## config.mk

```make
export PLATFORM = asap7
export DESIGN_NAME = quad_enumerator
export DESIGN_NICKNAME = d
export VERILOG_FILES = /design/src/rtl/quad_enumerator.sv
export SDC_FILE = /design/constraint.sdc
export NUM_CORES = 1
export LEC_CHECK = 0
export BUFFER_PORTS_ARGS = -buffer_cell BUFx2_ASAP7_75t_R
export CAP_MARGIN = 20
export CORE_MARGIN = 1
export CORE_UTILIZATION = 30
export CORNER = WC
export CTS_CLUSTER_SIZE = 30
export DETAILED_ROUTE_END_ITERATION = 8
export SKIP_CTS_REPAIR_TIMING = 1
export SLEW_MARGIN = 5
export SYNTH_ARGS = -nofsm -noshare
export SYNTH_HDL_FRONTEND = slang
export SYNTH_SLANG_ARGS = --single-unit
```

## constraint.sdc

```tcl
# times in ps, capacitances in fF
create_clock -name clk -period 3700 [get_ports clk]
set_input_delay 370 -clock clk [delete_from_list [all_inputs] [get_ports clk]]
set_output_delay 370 -clock clk [all_outputs]
set_load 5 [all_outputs]
```

## src/rtl/quad_enumerator.sv

```systemverilog
// -----------------------------------------------------------------------------
// quad_enumerator
//
// Holds a 16-entry array of unsigned W-bit values. On start it walks every
// index quadruple i<j<k<l in lexicographic order, one candidate per cycle,
// and presents each quadruple whose element sum equals the latched target
// on a valid/ready output port.
//
// Optional feature: define QUAD_ENUM_COUNT_EN to add the match_count port,
// which counts the matches handed off during the most recent run.
//
// Ports
//   clk          single clock, rising edge
//   rst_n        asynchronous active-low reset
//   wr_en        array write strobe (ignored while busy)
//   wr_addr      element index 0..15
//   wr_data      element value
//   start        begin an enumeration (ignored while busy)
//   target       quadruple sum to match, W+2 bits
//   busy         high from the cycle after an accepted start until done
//   out_valid    a matching quadruple is presented
//   out_ready    consumer accepts the presented quadruple
//   out_i..out_l indices of the match, out_i<out_j<out_k<out_l
//   done         one-cycle pulse at the end of a run
//   match_count  matches of the last run (QUAD_ENUM_COUNT_EN only)
// -----------------------------------------------------------------------------
module quad_enumerator #(
   parameter int N = 16,
   parameter int W = 8
) (
   input  logic           clk,
   input  logic           rst_n,
   input  logic           wr_en,
   input  logic [3:0]     wr_addr,
   input  logic [W-1:0]   wr_data,
   input  logic           start,
   input  logic [W+1:0]   target,
   output logic           busy,
   output logic           out_valid,
   input  logic           out_ready,
   output logic [3:0]     out_i,
   output logic [3:0]     out_j,
   output logic [3:0]     out_k,
   output logic [3:0]     out_l,
   output logic           done
`ifdef QUAD_ENUM_COUNT_EN
   ,
   output logic [11:0]    match_count
`endif
);

   typedef enum logic [1:0] {IDLE, SCAN, EMIT, FIN} state_t;

   typedef struct packed {
      logic [3:0] i;
      logic [3:0] j;
      logic [3:0] k;
      logic [3:0] l;
   } quad_t;

   localparam quad_t FIRST_QUAD = '{i: 4'd0,  j: 4'd1,  k: 4'd2,  l: 4'd3};
   localparam quad_t LAST_QUAD  = '{i: 4'd12, j: 4'd13, k: 4'd14, l: 4'd15};

   state_t         state, state_nxt;
   quad_t          cur, cur_nxt, adv;
   logic [W-1:0]   mem [N];
   logic [W+1:0]   tgt;
   logic [W+1:0]   sum;
   logic           is_last;
   logic           accept_start;

   assign accept_start = (state == IDLE) && start;
   assign is_last      = (cur == LAST_QUAD);

   // Zero-extend each element before adding so four maximal values still fit.
   assign sum = {2'b00, mem[cur.i]} + {2'b00, mem[cur.j]}
              + {2'b00, mem[cur.k]} + {2'b00, mem[cur.l]};

   // Lexicographic successor: bump the rightmost index that still has room,
   // then pack every index to its right as tightly as possible.
   always_comb begin
      adv = cur;
      if (cur.l != 4'd15) begin
         adv.l = cur.l + 4'd1;
      end else if (cur.k != 4'd14) begin
         adv.k = cur.k + 4'd1;
         adv.l = cur.k + 4'd2;
      end else if (cur.j != 4'd13) begin
         adv.j = cur.j + 4'd1;
         adv.k = cur.j + 4'd2;
         adv.l = cur.j + 4'd3;
      end else begin
         adv.i = cur.i + 4'd1;
         adv.j = cur.i + 4'd2;
         adv.k = cur.i + 4'd3;
         adv.l = cur.i + 4'd4;
      end
   end

   // NOTE: every signal driven here gets a default first so no path through
   // the case statement can leave one unassigned and infer a latch.
   always_comb begin
      state_nxt = state;
      cur_nxt   = cur;
      unique case (state)
         IDLE: begin
            if (start) begin
               state_nxt = SCAN;
               cur_nxt   = FIRST_QUAD;
            end
         end
         SCAN: begin
            if (sum == tgt) begin
               state_nxt = EMIT;
            end else if (is_last) begin
               state_nxt = FIN;
            end else begin
               cur_nxt = adv;
            end
         end
         EMIT: begin
            if (out_ready) begin
               if (is_last) begin
                  state_nxt = FIN;
               end else begin
                  state_nxt = SCAN;
                  cur_nxt   = adv;
               end
            end
         end
         FIN: begin
            state_nxt = IDLE;
         end
         default: begin
            state_nxt = IDLE;
         end
      endcase
   end

   // NOTE: all sequential state uses non-blocking assignments so every
   // register samples the pre-edge values of the others.
   always_ff @(posedge clk or negedge rst_n) begin
      if (!rst_n) begin
         state <= IDLE;
         cur   <= '0;
         tgt   <= '0;
      end else begin
         state <= state_nxt;
         cur   <= cur_nxt;
         if (accept_start) begin
            tgt <= target;
         end
      end
   end

   // NOTE: the element array is cleared by reset on purpose so a run started
   // right after reset sees defined zeros; it is small enough to live in flops.
   always_ff @(posedge clk or negedge rst_n) begin
      if (!rst_n) begin
         for (int e = 0; e < N; e++) begin
            mem[e] <= '0;
         end
      end else if (wr_en && !busy) begin
         mem[wr_addr] <= wr_data;
      end
   end

`ifdef QUAD_ENUM_COUNT_EN
   // Counts completed handshakes only, so a stalled match is counted once.
   always_ff @(posedge clk or negedge rst_n) begin
      if (!rst_n) begin
         match_count <= '0;
      end else if (accept_start) begin
         match_count <= '0;
      end else if ((state == EMIT) && out_ready) begin
         match_count <= match_count + 12'd1;
      end
   end
`endif

   assign busy      = (state != IDLE);
   assign out_valid = (state == EMIT);
   assign done      = (state == FIN);
   assign out_i     = cur.i;
   assign out_j     = cur.j;
   assign out_k     = cur.k;
   assign out_l     = cur.l;

endmodule

```

### Word-level counts from Yosys, hierarchy flattened

Index checks and enable logic that the tools add are counted.
W data, S select, Z words.

* register bits after elaboration: 156
* input port bits: 27
* output and inout bits: 19
* word-level logic and storage cells: 99

* add/sub/neg operators: 13
* magnitude comparators: 6
* equal/unequal tests: 12
* mux-type cells: 32
* bitwise gates (word level): 5
* reductions and logical operators: 9

Operators by type and width (number)
* $bmux W8 S4: 4
* $bwmux W128: 1
* $mux W8: 11
* $mux W16: 4
* $pmux W16 S3: 1
* $demux W8 S4: 1
* $ge A5 B5 Y1 const B: 5
* $not A4 Y5: 5
* $mux W12: 2
* $add A4 B2 Y4 const B: 5
* $add A4 B1 Y4 const B: 4
* $eq A16 B16 Y1 const B: 1
* $ne A4 B4 Y1 const B: 3
* $add A10 B8 Y10: 1
* $add A9 B8 Y10: 1
* $eq A10 B10 Y1: 1
* $mux W2: 5
* $add A8 B8 Y9: 1
* $mux W4: 2
* $pmux W2 S4: 1
* $lt A5 B1 Y1 const B: 1
* $add A4 B3 Y4 const B: 1
* $eq A2 B2 Y1 const B: 2
* $ne A2 B2 Y1 const B: 2
* other kinds (10): 12

### Longest topological paths before layout

Gate-level depths: netlist of run 1.

* depth after elaboration: 10
* mapped depth: 24
* depth with buffers taken out: 19

### Worst setup path after synthesis of run 1

No wires, ideal clock.

* path type: register to register
* from: reg cur, in the netlist out_j[1]
* to: reg cur, in the netlist out_j[2]
* setup time: 33.3 ps
* arrival time: 1213.3 ps
* data required time: 3666.7 ps
* slack: 2453.4 ps
* cell stages (with the launch flop): 23
* buffers on the path: 5
* period minus slack after synthesis: 1246.6 ps
* cell sequence: DFFASRHQNx1 -> BUFx2 -> BUFx2 -> BUFx2 -> NAND2x1 -> OA211x2 -> OR3x1 -> OA211x2 -> BUFx2 -> FAx1 -> FAx1 -> AND3x1 -> FAx1 -> MAJx2 -> OA211x2 -> OA21x2 -> XNOR2x2 -> AND4x1 -> AND5x2 -> OA21x2 -> AO221x1 -> AO32x1 -> BUFx2

* cells in the longest elaborated chain, start to end: 10
* elaborated cells on any way between the ends: 20
* classes of those cells: add/sub: 4; eq/ne: 4; mux: 10; bitwise: 1; reduce/logical: 1

Ends and longest elaborated chain
* from (decl): RTL line 65 `quad_t cur, cur_nxt, adv;`
* from (signal assigned): RTL line 149 `cur <= cur_nxt;`
* $not A4 Y5 (implied by the code): RTL line 76 `assign sum = {2'b00, mem[cur.i]} + {2'b00, mem[cur.j]}`
* $bmux W8 S4: RTL line 76
* $mux W8 (implied by the code) (2 in series): RTL line 76
* $add A8 B8 Y9: RTL line 76
* $add A9 B8 Y10: RTL line 77 `+ {2'b00, mem[cur.k]} + {2'b00, mem[cur.l]};`
* $add A10 B8 Y10: RTL line 77
* $eq A10 B10 Y1: RTL line 113 `if (sum == tgt) begin`
* $ne A2 B2 Y1 (no line)
* $reduce_and A4 Y1 (no line)

Parallel ways exist; a longest one is shown, timed or not. The select of a mux whose other input is x is not followed.
A chain may end at the register's enable or synchronous reset.

### Worst setup path after layout of run 1

* from: reg cur, in the netlist out_i[1]
* to: reg cur, in the netlist out_j[1]

The elaborated chain is that of the path after synthesis.

==> impl_metrics.json, run 1 <==
{
  "fmax_mhz": 646,
  "power_density_nw_per_um2": 2290,
  "io_pins": 46,
  "min_to": "mem[103]$_DFFE_PN0P_",
  "synth.cell_area_sq_um": 195,
  "post-route-period-util": 0.418,
  "io_buffers": 45,
  "nNetsFinal": 1726,
  "yosysUniqueCellTypes": 42,
  "grt_setup_unrepaired": "no",
  "grt_pass1_vias": 13683,
  "ir_drop_uv": 2180,
  "cp_max_fo": 78,
  "path_cells": "BUFx5 > BUFx5 > NAND2x1 > OA211x2 > OA21x2 > AO21x1 > AO21x1 > FAx1 > FAx1 > FAx1 > MAJx2 > OA211x2 > OA21x2 > XNOR2x2 > AND4x1 > AND5x2 > OA211x2 > NOR2x1 > AOI22x1",
  "coreArea_sq_um": 646,
  "grt_pass1_wl_um": 9090,
  "hold_depth": 2,
  "max_stage_delay_ps": 203,
  "setup_viol_count_final": 0,
  "drtIter0Drc": 498,
  "firstDrtPassIters": 6,
  "drive_gt1_frac": 0.323,
  "drtAntennaViolNets": 0,
  "holdWs_ps": 113,
  "timing.rr.end": "out_j[1]$_DFFE_PN0P_",
  "critPathSlowestCell": "FAx1",
  "crit_arrival_ps": 1632,
  "drc": 0,
  "placed_area_sq_um": 204,
  "layout_min_cycle_time_ps": 1548,
  "required_ps": 3784,
  "rrSetupSlack_ps": 2152,
  "maxSlewHeadroom": 0.174,
  "clk_pin_slew_ps": 20,
  "critPathCaptureType": "register",
  "initial_core_util": 0.302,
  "n_antenna_cell": 0,
  "die_w_um": 27.5,
  "grt.overflow.total": 0,
  "ys_ff_latch": 156,
  "ctsRootBufferMaster": "BUFx8",
  "htreeDepth": 4,
  "clockBufferDepth": 2,
  "ys_warn_count": 1,
  "reg2reg_from": "out_i[1]$_DFFE_PN0P_",
  "via_count": 16700,
  "place_congestion": 0.630,
  "path_class": "reg -> reg",
  "numCtsBuffers": 17,
  "min_path_type": "reg -> reg",
  "p_leak_uw": 2.23,
  "rows": 94,
  "routed_wirelength_um": 6440,
  "post_drt_via_cell_ratio": 8.64,
  "track_usage": 0.101,
  "maxCapViolations": 0,
  "hpwl_um": 4280,
  "avgRoutedWirePerCell_um": 3.33,
  "clock-sinks": 156,
  "clk_latency_ps": 124,
  "syn_avg_cell_area_sq_um": 0.124,
  "ys_seq_area_frac": 0.304,
  "report.final.slew_viol_count": 0,
  "r2r_cells": 19,
  "crit_path_start_kind": "register",
  "syn_inst": 1571,
  "area_delta_synth_final_pct": 8.57,
  "grt_max_degree": 79,
  "status": "finished, final reports clean",
  "dieHeight_um": 27.5,
  "fin_tns_setup_ps": 0,
  "fin_skew_ps": 13.7,
  "hp-start": "mem[103]$_DFFE_PN0P_",
  "worstMarginPinSlew_ps": 264,
  "dieArea_sq_um": 755,
  "fin_area_sq_um": 211,
  "cts_tree": "built",
  "hold_violations": 0
}
-- cell families (layout without fill, tap and decap cells) --
kind of cell | Yosys count | in the layout | synth area share
other | 1 | 156 | 0.000225
DFF | 156 | 156 | 0.304
buffers and inverters | 272 | 242 | 0.0848
and+or+nand+nor | 496 | 496 | 0.225
AOI/OAI and AO/OA | 593 | 593 | 0.339
xor gates and xnor gates | 33 | 33 | 0.0274
adders and majority gates | 20 | 20 | 0.0195
-- layer usage --
| layer | wire length [um] | GRT usage | vias to the layer above |
|---|---|---|---|
| M7 | 0 | 0 | - |
| M6 | 0 | 0 | 0 |
| M3 | 3050 | 0.196 | 1570 |
| M4 | 977 | 0.0413 | 106 |
| M5 | 114 | 0.0183 | 2 |
| M2 | 2300 | 0.236 | 9476 |
| M1 | - | - | 5546 |
-- cell usage in the layout (no fill, tap or decap), drive strengths merged, types with 11 or more instances in the layout --
cell type	Yosys	final
AO21	196	196
NAND2	179	179
DFFASRHQN	156	156
TIEHI	1	156
OA211	142	142
INV	125	133
BUF	147	108
OA21	106	106
NOR2	101	101
AND2	76	76
OR3	66	66
AO221	50	50
OR2	32	32
AND3	28	28
XNOR2	23	23
OAI21	20	20
AOI21	18	18
FA	16	16
OA22	11	11
-- layout make-up --
cell class,instances,area [sq um]
Inverter,125,5.53
Multi-Input combinational cell,1142,119
Sequential cell,156,59.1
Clock buffer,23,6.34
Tap cell,236,6.88
Timing Repair Buffer,85,6.56
Tie cell,156,6.82
Fill cell,3029,434
Clock inverter,9,1.11
-- sequential cells by signal, summed over array words and instances, names as in the netlist --
| signal | count |
|---|---|
| mem | 128 |
| tgt | 10 |
| out_i | 4 |
| out_j | 4 |
| out_k | 4 |
| out_l | 4 |
| state | 2 |
-- per-stage QoR --
stage / power [uW] / std cells / setup slack, ps / util
final: 485 / 1932 / 2152 / 0.327
after global routing: 499 / 1932 / 2141 / 0.327
after CTS: 481 / 1932 / 2204 / 0.327
after detailed placement: 431 / 1900 / 2207 / 0.316
after global placement: 430 / 1900 / 2216 / 0.316
after floorplan: 390 / 1726 / 2453 / -
-- cells in the mapped netlist --
cell type / count / area, sq um
AND4x1: 7 / 0.714
AO222x2: 9 / 1.57
OR4x1: 4 / 0.408
OA211x2: 142 / 16.6
BUFx6f: 4 / 0.583
OR2x2: 32 / 2.80
AO21x1: 196 / 17.1
XNOR2x2: 21 / 3.37
AND3x1: 28 / 2.45
XNOR2x1: 2 / 0.350
DFFASRHQNx1: 156 / 59.1
AOI22x1: 4 / 0.583
AO22x1: 3 / 0.394
AND2x2: 76 / 6.65
AO31x2: 1 / 0.233
AO32x1: 6 / 0.700
AND5x2: 1 / 0.292
NOR2x1: 101 / 8.84
OA31x2: 5 / 1.09
XOR2x2: 9 / 1.44
AO211x2: 1 / 0.233
INVx2: 1 / 0.0583
AOI21x1: 18 / 2.10
NAND2x1: 178 / 15.6
OAI21x1: 20 / 2.33
TIEHIx1: 1 / 0.0437
OAI22x1: 10 / 1.46
OA222x2: 7 / 1.22
OA22x2: 11 / 1.60
INVx1: 124 / 5.42
OR5x1: 2 / 0.233
OA21x2: 106 / 10.8
BUFx2: 141 / 10.3
NAND2x2: 1 / 0.146
AO221x1: 50 / 7.29
FAx1: 16 / 3.27
MAJx2: 4 / 0.525
BUFx3: 2 / 0.175
AO22x2: 1 / 0.146
OR3x1: 66 / 5.77
XOR2x1: 1 / 0.175
AOI211x1: 3 / 0.525
-- worst max-delay path by stage --
stage / start / endpoint / slack (ps) / cells past startpoint
floorplan: out_j[1]$_DFFE_PN0P_ / out_j[2]$_DFFE_PN0P_ / 2453 / 22
global placement: out_j[1]$_DFFE_PN0P_ / out_j[1]$_DFFE_PN0P_ / 2216 / 19
detailed placement: out_j[1]$_DFFE_PN0P_ / out_j[1]$_DFFE_PN0P_ / 2207 / 19
CTS: out_j[1]$_DFFE_PN0P_ / out_j[1]$_DFFE_PN0P_ / 2204 / 19
global route: out_i[1]$_DFFE_PN0P_ / out_j[1]$_DFFE_PN0P_ / 2141 / 19
finish: out_i[1]$_DFFE_PN0P_ / out_j[1]$_DFFE_PN0P_ / 2152 / 19
-- power breakdown --
part	internal, uW	switching, uW	total (uW)
registers	56.7	21.0	78.2
logic	188	169	358
clock network	29.7	18.5	48.4
-- worst max-delay path: cells and delay by family, from the launching register on --
| family | cells | cell delay, ps |
|---|---|---|
| xor gates and xnor gates | 1 | 43 |
| and+or+nand+nor | 4 | 197 |
| buffers and inverters | 2 | 213 |
| adders and majority gates | 4 | 493 |
| DFF | 1 | 80 |
| AOI/OAI and AO/OA | 8 | 381 |
Power figures use the tool's default switching activity.
==> run 2, diff against run 1 <==
==> constraint.sdc (replaced) <==
# times in ps, capacitances in fF
create_clock -name clk -period 1410 [get_ports clk]
set_input_delay 141 -clock clk [delete_from_list [all_inputs] [get_ports clk]]
set_output_delay 141 -clock clk [all_outputs]
set_load 5 [all_outputs]
==> impl_metrics.json, run 2 (synthesis results as in run 1) <==
{
  "nFillCells": 3048,
  "post-route-period-util": 0.994,
  "regMostFlops": "mem",
  "hold_violations": 0,
  "grt_pass1_vias": 13838,
  "ctsRootBufferMaster": "BUFx8",
  "post_drt_via_cell_ratio": 8.72,
  "final_common_cell": "AO21x1",
  "worstMarginPinSlew_ps": 306,
  "p_leak_uw": 2.26,
  "dr_wl_m3_um": 3010,
  "hpwl_um": 4480,
  "place_congestion": 0.641,
  "htreeDepth": 4,
  "cpMostUsedCell": "OA211x2",
  "avgRoutedWirePerCell_um": 3.34,
  "clockBufferDepth": 2,
  "n_antenna_cell": 0,
  "fin_tns_setup_ps": 0,
  "fin_skew_ps": 27.2,
  "cp_max_fo": 24,
  "largest_reg_flops": 128,
  "critPathCaptureType": "register",
  "crit_arrival_ps": 1475,
  "placed_area_sq_um": 205,
  "holdWs_ps": 30.8,
  "nNetsFinal": 1739,
  "rows": 94,
  "clk_latency_ps": 133,
  "drtIter0Drc": 591,
  "area_delta_synth_final_pct": 9.11,
  "maxCapViolations": 0,
  "grt_max_degree": 67,
  "path_cells": "BUFx3 > OA211x2 > AO21x1 > AO21x1 > OR3x1 > OA211x2 > FAx1 > FAx1 > FAx1 > MAJx2 > OA211x2 > OA21x2 > XNOR2x2 > AND4x1 > AND5x2 > OA211x2 > NOR2x1 > AOI22x1",
  "dr_wl_m4_um": 965,
  "drive_gt1_frac": 0.328,
  "dieHeight_um": 27.5,
  "status": "finished, final reports clean",
  "routed_wirelength_um": 6500,
  "die_w_um": 27.5,
  "dieArea_sq_um": 755,
  "maxSlewHeadroom": 0.0436,
  "grt.overflow.total": 0,
  "max_stage_delay_ps": 239,
  "clk_pin_slew_ps": 20,
  "io_buffers": 45,
  "r2r_cells": 18,
  "min_path_type": "in -> async",
  "track_usage": 0.101,
  "coreArea_sq_um": 646,
  "final_core_util": 0.329,
  "power_density_nw_per_um2": 6030,
  "firstDrtPassIters": 4,
  "ir_drop_uv": 4650,
  "clock-sinks": 156,
  "fmax_mhz": 713,
  "drtAntennaViolNets": 0,
  "report.final.slew_viol_count": 0,
  "grt_pass1_wl_um": 9130,
  "drt-m2-wl_um": 2350,
  "io_pins": 46,
  "required_ps": 1483,
  "crit_path_start_kind": "register",
  "dp_cells": 1913,
  "finalNonFillerCells": 1945,
  "via_count": 16958,
  "layout_common_cells": "AO21x1 (196), NAND2x1 (178), DFFASRHQNx1 (156), TIEHIx1 (156), OA211x2 (142)",
  "drc": 0,
  "setup_viol_count_final": 0,
  "fin_area_sq_um": 212,
  "numCtsBuffers": 17,
  "critPathSlowestCell": "FAx1",
  "reg_top3": "mem: 128 flops, tgt: 10 flops",
  "layout_min_cycle_time_ps": 1402,
  "grt_setup_unrepaired": "no",
  "initial_core_util": 0.302,
  "cts_tree": "built",
  "path_class": "reg -> reg"
}
-- run 2: changes by cell type in the layout (fill, tap and decap cells not counted) --
| cell | previous run | this run |
|---|---|---|
| CKINVDCx5p33 | 1 | 0 |
| BUFx6f | 2 | 4 |
| INVx3 | 1 | 4 |
| BUFx8 | 3 | 4 |
| BUFx5 | 3 | 8 |
| BUFx2 | 75 | 82 |
| INVx4 | 2 | 1 |
| INVx5 | 3 | 0 |
-- run 2: where the power goes --
part,total [uW],internal (uW),switching (uW)
sequential,204,149,54.6
clock,126,79.6,45.8
combinational,952,497,453
-- run 2: area by class of cell --
class | count | area, sq um | area share
Clock inverter | 7 | 0.612 | 0.00288
Sequential cell | 156 | 59.1 | 0.278
Tap cell | 236 | 6.88 | 0.0324
Multi-Input combinational cell | 1142 | 119 | 0.560
Inverter | 125 | 5.53 | 0.0260
Timing Repair Buffer | 98 | 7.87 | 0.0371
Tie cell | 156 | 6.82 | 0.0321
Clock buffer | 25 | 6.59 | 0.0310
-- run 2: final timing paths --
check                                     start                   end  slack [ps]
min in group clk                      target[0]    tgt[0]$_DFFE_PN0P_          50
hold reg to reg            mem[111]$_DFFE_PN0P_  mem[111]$_DFFE_PN0P_         112
setup / recovery           out_j[0]$_DFFE_PN0P_  out_k[3]$_DFFE_PN0P_           8
hold / removal                            rst_n   mem[28]$_DFFE_PN0P_          31
max in group asynchronous                 rst_n  mem[119]$_DFFE_PN0P_        1134
setup reg to reg           out_j[0]$_DFFE_PN0P_  out_k[3]$_DFFE_PN0P_           8
-- run 2: stage by stage --
stage,setup WS (ps),power (uW)
after floorplan,163,1020
after global placement,45.5,1130
after detailed placement,30.8,1140
after CTS,25.7,1270
after global routing,8.62,1320
final,8.03,1280
-- run 2: metal layers --
metal	global-route usage	part of all wire
M6	0.00335	0.0052
M2	0.239	0.36
M3	0.192	0.46
M5	0.0192	0.021
M4	0.0428	0.15
M7	0	0
-- run 2: critical path: cells and delay by family, from the launching register on --
family	cells	cell delay (ps)
XOR/XNOR	1	43
buffers and inverters	1	73
adder cells (fa/ha/maj)	4	509
AND/OR/NAND/NOR	4	213
AO/OA/AOI/OAI	8	409
flip-flops	1	105
==> run 3, diff against run 2 <==
--- a/config.mk
+++ b/config.mk
@@ -12,6 +12,7 @@
 export CORNER = WC
 export CTS_CLUSTER_SIZE = 30
 export DETAILED_ROUTE_END_ITERATION = 8
+export REMOVE_ABC_BUFFERS = 1
 export SKIP_CTS_REPAIR_TIMING = 1
 export SLEW_MARGIN = 5
 export SYNTH_ARGS = -nofsm -noshare
==> impl_metrics.json, run 3 (synthesis results as in run 1) <==
{
  "place_congestion": 0.623,
  "firstDrtPassIters": 5,
  "crit_arrival_ps": 1445,
  "io_buffers": 45,
  "drt-m2-wl_um": 2340,
  "post_drt_via_cell_ratio": 8.63,
  "area_delta_synth_final_pct": 9.80,
  "avgRoutedWirePerCell_um": 3.38,
  "grt_setup_unrepaired": "no",
  "cts_tree": "built",
  "io_pins": 46,
  "critPathCaptureType": "register",
  "place_ws_ps": 55.2,
  "post-route-period-util": 0.968,
  "path_class": "reg -> reg",
  "fin_skew_ps": 17.7,
  "maxCapViolations": 0,
  "maxSlewHeadroom": 0.130,
  "drc": 0,
  "hpwl_um": 4490,
  "hold_violations": 0,
  "power.total_uw": 1280,
  "fin_area_sq_um": 214,
  "placed_area_sq_um": 205,
  "ir_drop_uv": 5850,
  "dr_wl_m4_um": 1040,
  "largest_reg_flops": 128,
  "drtIter0Drc": 558,
  "htreeDepth": 4,
  "via_count": 16818,
  "clock-sinks": 156,
  "grt_pass1_wl_um": 9280,
  "p_leak_uw": 2.26,
  "ctsRootBufferMaster": "BUFx8",
  "setup_viol_count_final": 0,
  "initial_core_util": 0.302,
  "min_path_type": "in -> async",
  "fin_ws_ps": 45.4,
  "clk_latency_ps": 129,
  "drive_gt1_frac": 0.330,
  "regMostFlops": "mem",
  "grt_pass1_vias": 13895,
  "grt.overflow.total": 0,
  "routed_wirelength_um": 6590,
  "clk_pin_slew_ps": 22,
  "nNetsFinal": 1743,
  "die_w_um": 27.5,
  "worstMarginPinSlew_ps": 278,
  "cp_max_fo": 22,
  "rows": 94,
  "coreArea_sq_um": 646,
  "numCtsBuffers": 17,
  "layout_min_cycle_time_ps": 1365,
  "final_common_cell": "AO21x1",
  "track_usage": 0.103,
  "dieHeight_um": 27.5,
  "layout_common_cells": "AO21x1 (196), NAND2x1 (178), DFFASRHQNx1 (156), TIEHIx1 (156), OA211x2 (142)",
  "status": "finished, final reports clean",
  "dr_wl_m3_um": 2970,
  "dieArea_sq_um": 755,
  "nFillCells": 3125,
  "required_ps": 1491,
  "report.final.slew_viol_count": 0,
  "fin_tns_setup_ps": 0,
  "clockBufferDepth": 2,
  "reg_top3": "mem: 128 flops, tgt: 10 flops",
  "drtAntennaViolNets": 0,
  "grt_max_degree": 68,
  "n_antenna_cell": 0,
  "power_density_nw_per_um2": 5980,
  "crit_path_start_kind": "register",
  "fmax_mhz": 733
}
==> run 3: cell types whose count changed in the layout (fill, tap and decap cells not counted), sizes merged <==
cell | previous run | this run
BUF | 123 | 121
CKINVDC | 0 | 6
==> run 3: critical path, stage by stage (launching register included) <==
cell and delay, ps:
DFFASRHQNx1 129, BUFx2 101, NAND2x1 84, OA22x2 63, OA211x2 56, INVx1 14, AND4x1 55, FAx1 136
FAx1 190, XNOR2x2 70, NAND2x1 19, AO22x1 41, AO21x1 35, XNOR2x2 43, AND4x1 47, AND5x2 63
OA211x2 74, NOR2x1 59, AOI22x1 30
==> run 3: area by class of cell <==
class,instances,area (sq um),area share
multi-input combinational,1142,119,0.557
sequential,156,59.1,0.277
timing repair buffer,102,8.03,0.0376
tap,236,6.88,0.0322
tie,156,6.82,0.0319
clock buffer,19,5.72,0.0267
inverter,125,5.53,0.0258
clock inverter,13,2.67,0.0125
==> run 3: stage by stage <==
stage | instances | hold WS (ps) | util
floorplan | 1579 | 105 | -
finish | 1949 | 34.1 | 0.331
global placement | 1917 | 112 | 0.318
CTS | 1949 | 43.7 | 0.331
detailed placement | 1917 | 111 | 0.318
global route | 1949 | 36.4 | 0.331
==> run 3: worst paths after layout <==
path / endpoint / from / cells past startpoint / slack, ps
max: out_k[3]$_DFFE_PN0P_ / out_j[0]$_DFFE_PN0P_ / 18 / 45
min: state[1]$_DFFE_PN0P_ / rst_n / 1 / 34
max reg2reg: out_k[3]$_DFFE_PN0P_ / out_j[0]$_DFFE_PN0P_ / 18 / 45
min reg2reg: mem[111]$_DFFE_PN0P_ / mem[111]$_DFFE_PN0P_ / 2 / 111
max in group asynchronous: out_k[2]$_DFFE_PN0P_ / rst_n / 2 / 1099
min in group clk: tgt[1]$_DFFE_PN0P_ / target[1] / 2 / 52
==> run 3: layer usage <==
| layer | part of all wire | global-route usage | vias to the layer above |
|---|---|---|---|
| M1 | - | - | 5578 |
| M3 | 0.45 | 0.190 | 1614 |
| M7 | 0.00061 | 0.000663 | - |
| M2 | 0.36 | 0.246 | 9471 |
| M5 | 0.030 | 0.0254 | 15 |
| M6 | 0.0038 | 0.00196 | 2 |
| M4 | 0.16 | 0.0456 | 138 |
==> run 3: power breakdown <==
| group | internal [uW] | leakage [uW] | total, uW | switching (uW) |
|---|---|---|---|---|
| Sequential | 149 | 0.438 | 200 | 51.0 |
| Clock | 73.9 | 0.150 | 127 | 53.1 |
| Combinational | 498 | 1.67 | 951 | 451 |
| Total | 720 | 2.26 | 1280 | 555 |
